## config.mk

```make
export PLATFORM = ihp-sg13g2
export DESIGN_NAME = uart_slot_initiator
export DESIGN_NICKNAME = d
export VERILOG_FILES = /design/src/rtl/uart_slot_pkg.sv /design/src/rtl/uart_slot_initiator.sv
export SDC_FILE = /design/constraint.sdc
export NUM_CORES = 1
export LEC_CHECK = 0
export BUFFER_PORTS_ARGS = -buffer_cell sg13g2_buf_2
export CAP_MARGIN = 20
export CORE_MARGIN = 18
export CORE_UTILIZATION = 53
export DETAILED_ROUTE_END_ITERATION = 10
export PLACE_DENSITY = 0.85
export REMOVE_ABC_BUFFERS = 1
export SLEW_MARGIN = 5
export SYNTH_ARGS = -nofsm -noshare
export SYNTH_HDL_FRONTEND = slang
export SYNTH_SLANG_ARGS = --single-unit
```

## constraint.sdc

```tcl
create_clock -name clk -period 2.55 [get_ports clk]
set_clock_uncertainty 0.05 [all_clocks]
set_input_delay 0.1275 -clock clk [delete_from_list [all_inputs] [get_ports clk]]
set_output_delay 0.1275 -clock clk [all_outputs]
set_load 0.05 [all_outputs]
```

## src/rtl/uart_slot_pkg.sv

```systemverilog
// Shared definitions for the UART slot initiator: slot register map,
// status word bit positions and the engine state encoding.
package uart_slot_pkg;

  localparam logic [4:0] UART_REG_STATUS = 5'd0;
  localparam logic [4:0] UART_REG_DVSR   = 5'd1;
  localparam logic [4:0] UART_REG_TXDATA = 5'd2;
  localparam logic [4:0] UART_REG_RXPOP  = 5'd3;

  localparam int TXFULL_BIT  = 9;
  localparam int RXEMPTY_BIT = 8;

  typedef enum logic [2:0] {
    ST_IDLE,
    ST_CFG,
    ST_POLL,
    ST_ARB,
    ST_TX_WR,
    ST_RX_POP
  } state_t;

endpackage

```

## src/rtl/uart_slot_initiator.sv

```systemverilog
// Bus initiator for the UART slot: programs the baud divisor, polls the
// status word and moves bytes between the TX/RX streams and the UART FIFOs.
// Optional TX stall timeout with sticky err output: define UART_INIT_TIMEOUT_EN.
module uart_slot_initiator
  import uart_slot_pkg::*;
#(
  parameter int DVSR_W       = 14,
  parameter int DEFAULT_DVSR = 650,
  parameter int TIMEOUT_CYC  = 65535
) (
  input  logic              clk,
  input  logic              reset,
  input  logic              en,
  input  logic [DVSR_W-1:0] cfg_dvsr,
  input  logic              cfg_load,
  input  logic [7:0]        s_tx_data,
  input  logic              s_tx_valid,
  output logic              s_tx_ready,
  output logic [7:0]        m_rx_data,
  output logic              m_rx_valid,
  input  logic              m_rx_ready,
  output logic              cs,
  output logic              read,
  output logic              write,
  output logic [4:0]        addr,
  output logic [31:0]       wr_data,
  input  logic [31:0]       rd_data,
`ifdef UART_INIT_TIMEOUT_EN
  output logic              err,
`endif
  output logic              busy
);

  state_t            state;
  state_t            nxt;
  logic [DVSR_W-1:0] dvsr_reg;
  logic              cfg_pend;
  logic [7:0]        tx_hold;
  logic              tx_hold_v;
  logic              st_txf;
  logic              st_rxe;
  logic [7:0]        st_byte;
  logic              rx_turn;   // 0 gives TX the first tie after reset
  logic              rx_elig;
  logic              tx_elig;
  logic              unused_rd_bits;

`ifdef UART_INIT_TIMEOUT_EN
  localparam int CNT_W = $clog2(TIMEOUT_CYC + 1);
  logic [CNT_W-1:0] stall_cnt;
`endif

  // Upper status bits carry nothing this engine needs.
  assign unused_rd_bits = ^rd_data[31:10];

  assign s_tx_ready = en & ~tx_hold_v;
  assign busy       = (state != ST_IDLE);
  assign rx_elig    = ~st_rxe & ~m_rx_valid;
  assign tx_elig    = tx_hold_v & ~st_txf;

  // Next-state selection, including the ARB priority and the RX/TX tie-break.
  always_comb begin
    nxt = state;
    case (state)
      ST_IDLE:   if (en) nxt = cfg_pend ? ST_CFG : ST_ARB;
      ST_CFG:    nxt = ST_POLL;
      ST_POLL:   nxt = ST_ARB;
      ST_TX_WR:  nxt = ST_POLL;
      ST_RX_POP: nxt = ST_POLL;
      ST_ARB: begin
        if (!en)                  nxt = ST_IDLE;
        else if (cfg_pend)        nxt = ST_CFG;
        else if (rx_elig && tx_elig) nxt = rx_turn ? ST_RX_POP : ST_TX_WR;
        else if (tx_elig)         nxt = ST_TX_WR;
        else if (rx_elig)         nxt = ST_RX_POP;
        else                      nxt = ST_POLL;
      end
      default:   nxt = ST_IDLE;
    endcase
  end

  // Engine state, registered bus outputs and the stream/status datapath.
  always_ff @(posedge clk or negedge reset) begin
    if (!reset) begin
      state      <= ST_IDLE;
      cs         <= 1'b0;
      read       <= 1'b0;
      write      <= 1'b0;
      addr       <= '0;
      wr_data    <= '0;
      m_rx_data  <= '0;
      m_rx_valid <= 1'b0;
      dvsr_reg   <= DVSR_W'(DEFAULT_DVSR);
      cfg_pend   <= 1'b1;
      tx_hold    <= '0;
      tx_hold_v  <= 1'b0;
      st_txf     <= 1'b1;
      st_rxe     <= 1'b1;
      st_byte    <= '0;
      rx_turn    <= 1'b0;
`ifdef UART_INIT_TIMEOUT_EN
      err        <= 1'b0;
      stall_cnt  <= '0;
`endif
    end else begin
      state <= nxt;

      // Bus cycle for the state being entered; one cycle per access.
      cs      <= 1'b0;
      read    <= 1'b0;
      write   <= 1'b0;
      addr    <= '0;
      wr_data <= '0;
      case (nxt)
        ST_CFG: begin
          cs      <= 1'b1;
          write   <= 1'b1;
          addr    <= UART_REG_DVSR;
          wr_data <= {{(32-DVSR_W){1'b0}}, dvsr_reg};
        end
        ST_POLL: begin
          cs   <= 1'b1;
          read <= 1'b1;
          addr <= UART_REG_STATUS;
        end
        ST_TX_WR: begin
          cs      <= 1'b1;
          write   <= 1'b1;
          addr    <= UART_REG_TXDATA;
          wr_data <= {24'b0, tx_hold};
        end
        ST_RX_POP: begin
          cs    <= 1'b1;
          write <= 1'b1;
          addr  <= UART_REG_RXPOP;
        end
        default: ;
      endcase

      if (m_rx_valid && m_rx_ready) m_rx_valid <= 1'b0;

      if (s_tx_valid && s_tx_ready) begin
        tx_hold   <= s_tx_data;
        tx_hold_v <= 1'b1;
      end

      // Effects of the access that completes at this edge.
      case (state)
        ST_CFG: cfg_pend <= 1'b0;
        ST_POLL: begin
          st_txf  <= rd_data[TXFULL_BIT];
          st_rxe  <= rd_data[RXEMPTY_BIT];
          st_byte <= rd_data[7:0];
        end
        ST_TX_WR: begin
          tx_hold_v <= 1'b0;
          rx_turn   <= 1'b1;
`ifdef UART_INIT_TIMEOUT_EN
          stall_cnt <= '0;
`endif
        end
        ST_RX_POP: begin
          m_rx_data  <= st_byte;
          m_rx_valid <= 1'b1;
          rx_turn    <= 1'b0;
        end
`ifdef UART_INIT_TIMEOUT_EN
        ST_ARB: begin
          if (tx_hold_v && st_txf) begin
            if (stall_cnt == CNT_W'(TIMEOUT_CYC - 1)) begin
              err       <= 1'b1;
              tx_hold_v <= 1'b0;
              stall_cnt <= '0;
            end else begin
              stall_cnt <= stall_cnt + 1'b1;
            end
          end
        end
`endif
        default: ;
      endcase

      // A late reprogram request wins over the clear of an in-flight CFG.
      if (cfg_load) begin
        dvsr_reg <= cfg_dvsr;
        cfg_pend <= 1'b1;
      end
    end
  end

endmodule

```

; After elaboration in Yosys (flattened, before gate mapping)
; Index checks and enable logic that the tools add are counted.
[totals]
register_bits = 87
input_bits = 60
output_inout_bits = 51
[op_classes]
n_eq_ne = 9
mux = 21
bitwise_logic = 7
n_reduce_logical = 12
[op_table]
columns = op, count
row1 = case mux 14 bit (2 select lines), 1
row2 = two-way mux 3 bit, 6
row3 = "== test 3 bit, second input constant", 4
row4 = case mux 3 bit (4 select lines), 1
row5 = two-way mux 1 bit, 10
row6 = "== test 3 x 2 -> 1 bit, second input constant", 3
row7 = nonzero test 2 bit, 4
row8 = "== test 3 x 1 -> 1 bit, second input constant", 2
row9 = case mux 2 bit (3 select lines), 1
row10 = OR reduction 3 bit, 2
row11 = inverter 1 bit, 4
row12 = OR reduction 4 bit, 1
row13 = AND 1 bit, 3
row14 = logical AND 1 bit, 3
row15 = logical NOT 3 bit, 1
row16 = nonzero test 3 bit, 1
row17 = two-way mux 2 bit, 1
row18 = case mux 1 bit (2 select lines), 1

; Logic depth before layout (Yosys ltp)
; Gate-level depths: netlist (run 1).
[depth]
depth_word = 11
ltp_mapped = 6
mapped_depth_nobuf = 4

; Least setup slack after synthesis (run 1)
; OpenSTA, ideal clock, no wires.
[synth_path]
path_kind = register to register
from = register tx_hold_v
to = register tx_hold[0]
setup_ns = 0.118
arrival_time_ns = 0.923
required_ns = 2.382
path_slack_ns = 1.459
stages_incl_launch_ff = 5
path_buffers = 1
path_cell_list = dfrbpq_1 nor2b_1 nand2_1 buf_2 mux2_1
[synth_via]
elab_chain_cells = 3
[synth_lines]
columns = item, line
row1 = from (decl), uart_slot_initiator.sv:39  ; logic tx_hold_v;
row2 = from (signal assigned), uart_slot_initiator.sv:96  ; tx_hold_v <= 1'b0;
row3 = from (signal assigned), uart_slot_initiator.sv:144  ; tx_hold_v <= 1'b1;
row4 = from (signal assigned), uart_slot_initiator.sv:156  ; tx_hold_v <= 1'b0;
row5 = inverter 1 bit, uart_slot_initiator.sv:56  ; assign s_tx_ready = en & ~tx_hold_v;
row6 = AND 1 bit, uart_slot_initiator.sv:56
row7 = named net s_tx_ready, uart_slot_initiator.sv:18  ; output logic s_tx_ready,
row8 = logical AND 1 bit, uart_slot_initiator.sv:142  ; if (s_tx_valid && s_tx_ready) begin
row9 = to (signal assigned), uart_slot_initiator.sv:143  ; tx_hold <= s_tx_data;
row10 = to (decl), uart_slot_initiator.sv:38  ; logic [7:0] tx_hold;
; The timed path passes the listed nets, and every way through them passes these cells.
; A chain may end at the register's enable or synchronous reset.

; Final worst setup path (run 1)
[layout_path]
from = register state[1]
to = register wr_data[7]
[layout_via]
elab_chain_cells = 5
[layout_lines]
columns = item, line
row1 = from (decl), uart_slot_initiator.sv:34  ; state_t state;
row2 = from (signal assigned), uart_slot_initiator.sv:106  ; state <= nxt;
row3 = == test 3 bit / == test 3 x 1 -> 1 bit (equally long branches), uart_slot_initiator.sv:64  ; case (state)
row4 = OR reduction 3 bit (no line), n/a
row5 = case mux 3 bit (4 select lines) *, uart_slot_initiator.sv:64
row6 = == test 3 bit / == test 3 x 1 -> 1 bit (equally long branches), uart_slot_initiator.sv:114  ; case (nxt)
row7 = case mux 14 bit (2 select lines) *, uart_slot_initiator.sv:114
row8 = to (signal assigned), uart_slot_initiator.sv:119  ; wr_data <= {{(32-DVSR_W){1'b0}}, dvsr_reg};
row9 = to (signal assigned), uart_slot_initiator.sv:130  ; wr_data <= {24'b0, tx_hold};
row10 = to (decl), uart_slot_initiator.sv:26  ; output logic [31:0] wr_data,
; Mark *: on every way between the ends. The rest lies on a longest branch, timed or not.

==> results by group, run 1 <==
Setup path
  – Critical Path, Cell by Cell: buf_1 > nand2_2 > a21o_1 > nor3_2 > a21o_1
  – Setup crit end: wr_data[7]
  – Critical R2R Capture: wr_data[7]
  – Critical Path Stages: 5
  – Worst Path Max Fanout: 8
  – Reg-to-Reg Start: state[1]
  – Worst setup path startpoint: state[1]
  – Critical path's top delay family: simple AND/OR/NAND/NOR gates
  – Crit path largest cell delay: 260 ps
  – Worst setup EP type: flip-flop
  – R2R cell count: 5
  – Reg-to-reg slack, setup: 1300 ps
  – Crit path required time: 2710 ps
  – Cell mode on critical path: a21o_1
  – Critical path class: flip-flop to flip-flop
  – Crit-path slowest cell: nor3_2
  – Crit path DAT: 1410 ps
  – Buffers plus inverters on the worst setup path: 1
  – Startpoint Class: flip-flop

Finish
  – Cell Count, Final, Fillers Out: 357
  – Synthesis-to-layout area growth: 36.15%
  – Final nets: 404
  – Fillers: 301
  – Fraction of layout instances using a drive strength above 1: 24.37%
  – Antenna Cells: 0

Timing
  – Fmax: 800.3 MHz
  – Fin. Hold Viols: 0
  – Unrepaired setup endpoints after global routing: no
  – Final setup margin: 1300 ps
  – Minimum clock period: 1250 ps
  – Max-slew violations: 0
  – Setup TNS: 0 ps
  – Period utilisation layout: 49.00%
  – Worst slew pin tran: 301.4 ps
  – Final setup viols: 0
  – Pins over their fanout limit: 1
  – Max-slew headroom: 87.98%

Pwr
  – Comb pwr share: 25.0%
  – Sw Pwr: 0.0009427 W
  – Power Total: 0.003648 W
  – P_leak: 196.3 nW
  – Clk network pwr share: 21.3%
  – Max VDD drop: 5.068 mV
  – Sw Ratio: 25.84%
  – Seq pwr share: 53.7%
  – PD cells: 556.7 nW/µm²
  – Internal: 0.002705 W

Floorplanning
  – Core ar.: 8622 µm²
  – Initial core utilization: 55.83%
  – Die Span Y: 131.3 µm
  – Tapcells: 0
  – I/O Pins: 111
  – Die Footprint: 17240 µm²
  – Die width: 131.3 µm
  – FP Rows: 24

Global routing
  – Vias in the first global route: 2047
  – Initial antenna violation count: 0
  – Global-route wire length before repair: 14000 µm
  – Largest net degree at the start of global routing: 17
  – Total GRT Usage: 7.487%
  – Overflow left after global routing: 0

Clocking
  – CTS Buffer Depth: 2
  – TritonCTS clock tree: done
  – TritonCTS Sinks: 65
  – Total number of H-tree levels: 4
  – CTS buffer count: 17
  – Clock Tree Root: buf_4
  – Clk Latency, worst-skew pair: 330 ps
  – Post-CTS Setup Inserts: 0
  – Hold_buf cts: 39
  – Cts repair resizes: 0
  – Reg clk slew, reported paths: 30 ps

Logic synthesis
  – Synthesized instance count: 211
  – Sequential area share after synthesis: 66.15%
  – Post-Syn Area: 4814 µm²
  – Area leader, netlist: dfrbpq_1
  – FF+latch count, synth: 65
  – Share of the synthesized area in the top cell type: 66.15%
  – Main synth FF type: dfrbpq_1
  – Post-synth cell types: 26
  – Commonest cells in the netlist: dfrbpq_1, mux2_1, buf_1
  – YS warnings: 1
  – Count leader, synth: dfrbpq_1
  – Most area-consuming cells after synthesis: dfrbpq_1, mux2_1, buf_1
  – Avg Inst Size Synth: 22.81 µm²

Placed design
  – Detail Placement HPWL: 6411 µm
  – Post-placement cell count: 286
  – Post-place setup slack: 1315 ps
  – PortBufs: 67
  – GPL Wtd Cong: 0.5547

Route
  – Metal4 WL post-DR: 57 µm
  – DRT Metal2 WL: 5324 µm
  – Via count: 1867
  – Via density per instance: 5.230
  – Residual DRC count: 0
  – Antenna-violating nets left: 0
  – Final WL: 8889 µm
  – DR pass1 iterations: 4
  – Avg WL per Cell: 24.90 µm
  – Initial DRC Count: 141
  – Wire length on Metal3: 3506 µm

Run status
  – Status: finished, violations left
  – Failing checks: max-fanout violations

Hold path
  – Hold Startpoint: cfg_load
  – Hold WC Path Type: input port to flip-flop

Job
  – Max cap viols: 0
-- worst min-delay path, delay by kind of cell --
kind                   cells  cell delay [ps]
AND/OR/NAND/NOR            1               90
buffers and inverters      2              290
-- power groups by stage --
stage	combinational (W)	sequential, W	clock (W)
final	0.000910	0.00196	0.000778
after global routing	0.000977	0.00199	0.000836
after CTS	0.000913	0.00196	0.000789
after detailed placement	0.000870	0.00197	0
after global placement	0.000853	0.00196	0
after floorplan	0.000378	0.00219	0
-- stage by stage --
step / hold WS, ps / area [µm²] / utilization, %
floorplan: 133.4 / 4712 / -
global placement: 182.7 / 5443 / 63.13
detailed placement: 194.3 / 5443 / 63.13
CTS: 142.2 / 6554 / 76.01
global route: 170.0 / 6554 / 76.01
finish: 170.8 / 6554 / 76.01
-- cell usage in the layout, fill, tap and decap left out, drive strengths merged --
master / count
tielo: 21
dlygate4sd3: 39
a22oi: 2
and2: 11
a21oi: 11
nor2b: 8
nand2: 10
nand3b: 1
o21ai: 6
buf: 101
a21o: 10
nand3: 1
mux2: 34
dfrbpq: 65
nand2b: 3
nor3: 2
inv: 21
nor4: 1
xnor2: 1
and3: 1
nor2: 8
-- logic make-up after synthesis --
logic type	share of synthesized area (%)
flip-flops	66.15
buffers and inverters	5.805
AO/OA/AOI/OAI	6.293
multiplexers	12.82
XOR/XNOR	0.3016
AND/OR/NAND/NOR	8.481
other	0.1508
-- metal layers --
| metal | GRT usage, % | share of wire [%] | vias up |
|---|---|---|---|
| Metal5 | 0 | 0 | - |
| Metal4 | 0 | 0.64 | 0 |
| Metal3 | 10.66 | 39 | 18 |
| Metal2 | 20.59 | 60 | 847 |
| Metal1 | - | - | 1002 |
-- how the worst min path moves through the flow --
stage / slack, ps / cells past startpoint / end
global route: 170 / 3 / cfg_pend
floorplan: 130 / 1 / cfg_pend
CTS: 140 / 3 / cfg_pend
finish: 170 / 3 / cfg_pend
detailed placement: 190 / 1 / wr_data[9]
global placement: 180 / 1 / wr_data[9]
-- cell type report --
cell class | count | area (µm²) | area share, %
flip-flops and latches | 65 | 3184 | 48.59
repair buffers | 123 | 1368 | 20.87
multi-input cells | 110 | 1343 | 20.49
clock buffers | 17 | 391.9 | 5.980
tie cells | 21 | 152.4 | 2.326
clock inverters | 15 | 81.65 | 1.246
inverters | 6 | 32.66 | 0.4983
Note: power is estimated with default switching activity, not from simulation.
==> inputs of run 2 (changes only) <==
--- a/config.mk
+++ b/config.mk
@@ -8,9 +8,9 @@
 export BUFFER_PORTS_ARGS = -buffer_cell sg13g2_buf_2
 export CAP_MARGIN = 20
 export CORE_MARGIN = 18
-export CORE_UTILIZATION = 53
+export CORE_UTILIZATION = 44
 export DETAILED_ROUTE_END_ITERATION = 10
-export PLACE_DENSITY = 0.85
+export PLACE_DENSITY = 0.75
 export REMOVE_ABC_BUFFERS = 1
 export SLEW_MARGIN = 5
 export SYNTH_ARGS = -nofsm -noshare
==> constraint.sdc (replaced) <==
create_clock -name clk -period 1.1 [get_ports clk]
set_clock_uncertainty 0.05 [all_clocks]
set_input_delay 0.055 -clock clk [delete_from_list [all_inputs] [get_ports clk]]
set_output_delay 0.055 -clock clk [all_outputs]
set_load 0.05 [all_outputs]
==> results by group, run 2 (synthesis gave the netlist of run 1 again) <==
Clocking
  – Reg clk slew, reported paths: 30 ps (about the same)
  – TritonCTS Sinks: 65 (unchanged)
  – Clk Latency, worst-skew pair: 330 ps (about the same)
  – CTS Buffer Depth: 2 (unchanged)
  – CTS buffer count: 17 (unchanged)
  – TritonCTS clock tree: done
  – Clock Tree Root: buf_4
  – Total number of H-tree levels: 4 (unchanged)

Floorplanning
  – Tapcells: 0 (unchanged)
  – Core ar.: 10630 µm² (+23%)
  – Die Span Y: 140.6 µm (+7.1%)
  – Initial core utilization: 45.28% (-11 points)
  – Die Footprint: 19770 µm² (+15%)
  – I/O Pins: 111 (unchanged)
  – FP Rows: 27 (+13%)
  – Die width: 140.6 µm (+7.1%)

Setup path
  – Setup crit end: busy
  – Crit path required time: 1000 ps (-1710 ps)
  – Startpoint Class: flip-flop
  – Reg-to-reg slack, setup: 70 ps (-1230 ps)
  – Critical Path Stages: 4 (-1)
  – Worst setup path startpoint: state[1]
  – Critical path's top delay family: buffers and inverters
  – Reg-to-Reg Start: addr[1]
  – Critical path class: flip-flop to primary output
  – Crit path DAT: 930 ps (-480 ps)
  – Cell mode on critical path: buf_8
  – Critical Path, Cell by Cell: buf_2 > buf_8 > nand2b_2 > buf_8
  – Worst Path Max Fanout: 5 (-3)
  – Critical R2R Capture: m_rx_data[5]
  – R2R cell count: 4 (-1)
  – Worst setup EP type: primary output
  – Crit-path slowest cell: dfrbpq_2
  – Buffers plus inverters on the worst setup path: 3 (+2)
  – Crit path largest cell delay: 200 ps (-60 ps)

Timing
  – Worst slew pin tran: 228.4 ps (-73.02 ps)
  – Minimum clock period: 1039 ps
  – Pins over their fanout limit: 1 (unchanged)
  – Final setup viols: 0 (unchanged)
  – Unrepaired setup endpoints after global routing: no
  – Final setup margin: 61.06 ps (-1239 ps)
  – Setup TNS: 0 ps (unchanged)
  – Max-slew violations: 0 (unchanged)
  – Fmax: 962.5 MHz
  – Max-slew headroom: 90.89% (+2.9 points)
  – Period utilisation layout: 94.45%
  – Fin. Hold Viols: 0 (unchanged)

Pwr
  – P_leak: 296.1 nW (+51%)
  – PD cells: 1276 nW/µm² (+130%)
  – Max VDD drop: 12.73 mV (+150%)

Placed design
  – Detail Placement HPWL: 6767 µm (+5.6%)
  – GPL Wtd Cong: 0.5448 (-1.8%)
  – PortBufs: 67 (unchanged)
  – Post-place setup slack: 92.86 ps (-1222 ps)

Global routing
  – Vias in the first global route: 2106 (+2.9%)
  – Initial antenna violation count: 0 (unchanged)
  – Overflow left after global routing: 0 (unchanged)
  – Metal3 Usage GRT: 9.860% (-0.80 points)
  – Routing usage on Metal2: 18.00% (-2.6 points)
  – Largest net degree at the start of global routing: 17 (unchanged)
  – GR Metal4 Demand/Resource: 0% (unchanged)
  – Gr busiest metal: Metal2
  – Global-route wire length before repair: 14310 µm (+2.2%)
  – Total GRT Usage: 6.713% (-0.77 points)

Route
  – Residual DRC count: 0 (unchanged)
  – DR pass1 iterations: 4 (unchanged)
  – DRT Metal2 WL: 5494 µm (+3.2%)
  – Via count: 1842 (-1.3%)
  – Via density per instance: 4.965 (-5.1%)
  – Metal4 WL post-DR: 75 µm (+32%)
  – Initial DRC Count: 103 (-27%)
  – Wire length on Metal3: 3782 µm (+7.9%)
  – Final WL: 9352 µm (+5.2%)
  – Antenna-violating nets left: 0 (unchanged)
  – Avg WL per Cell: 25.21 µm (+1.2%)

Hold path
  – Hold WC Path Type: input port to flip-flop

Run status
  – Status: finished, violations left
  – Failing checks: max-fanout violations

Finish
  – Synthesis-to-layout area growth: 40.37%
  – Antenna Cells: 0 (unchanged)
  – Final nets: 418 (+3.5%)
  – Most frequent cells in the layout: buf_2, dfrbpq_1, dlygate4sd3_1
  – Commonest non-fill, non-tap cell in the layout: buf_2
  – Fraction of layout instances using a drive strength above 1: 27.76% (+3.4 points)

Job
  – Max cap viols: 0 (unchanged)
-- run 2: through the flow --
| stage | instance area [µm²] | hold WS [ps] | std cells | total power, W | utilization [%] |
|---|---|---|---|---|---|
| 6_report | 6757 | 63.20 | 371 | 0.008624 | 63.56 |
| 4_1_cts | 6722 | 64.46 | 370 | 0.008622 | 63.24 |
| 5_1_grt | 6757 | 87.82 | 371 | 0.008990 | 63.56 |
| 2_1_floorplan | 4712 | 60.85 | 202 | 0.005952 | - |
| 3_5_place_dp | 5554 | 140.3 | 296 | 0.006626 | 52.24 |
| 3_3_place_gp | 5554 | 137.5 | 296 | 0.006572 | 52.24 |
-- run 2: where the power goes --
group          switching, W  internal (W)
Combinational       0.00128      0.000980
Clock              0.000688       0.00113
Sequential         0.000259       0.00428
Total               0.00223       0.00640
-- run 2: worst min-delay path: cells and delay by family --
family / cells / cell delay [ps]
buf+inv: 2 / 280
simple gates: 1 / 70
-- run 2: what timing repair did --
| action | CTS | global route |
|---|---|---|
| endpoints found under the hold margin | 44 | 0 |
| cloned | 0 | 0 |
| endpoints found under the setup margin | 1 | 2 |
| hold buffers | 41 | 0 |
| setup buffers | 1 | 1 |
| gates resized for setup | 4 | 5 |
-- run 2: cell type report --
| type | count | area [µm²] |
|---|---|---|
| Fill cell | 533 | 3874 |
| Sequential cell | 65 | 3186 |
| Timing Repair Buffer | 137 | 1560 |
| Multi-Input combinational cell | 110 | 1352 |
| Clock buffer | 17 | 391.9 |
| Tie cell | 21 | 152.4 |
| Clock inverter | 15 | 81.65 |
| Inverter | 6 | 32.66 |
-- run 2: worst min-delay path by stage --
stage	startpoint	end	slack, ps	depth (start not counted)
after global placement	cfg_dvsr[9]	dvsr_reg[9]	140	2
after global routing	cfg_load	cfg_pend	90	3
after detailed placement	cfg_dvsr[3]	dvsr_reg[3]	140	2
after CTS	cfg_load	cfg_pend	60	3
after floorplan	cfg_load	cfg_pend	60	1
final	cfg_load	cfg_pend	60	3
-- run 2: metal layers --
layer	vias to the layer above	share of wire, %
Metal3	20	40
Metal2	795	59
Metal1	1027	-
Metal4	0	0.80
Metal5	-	0
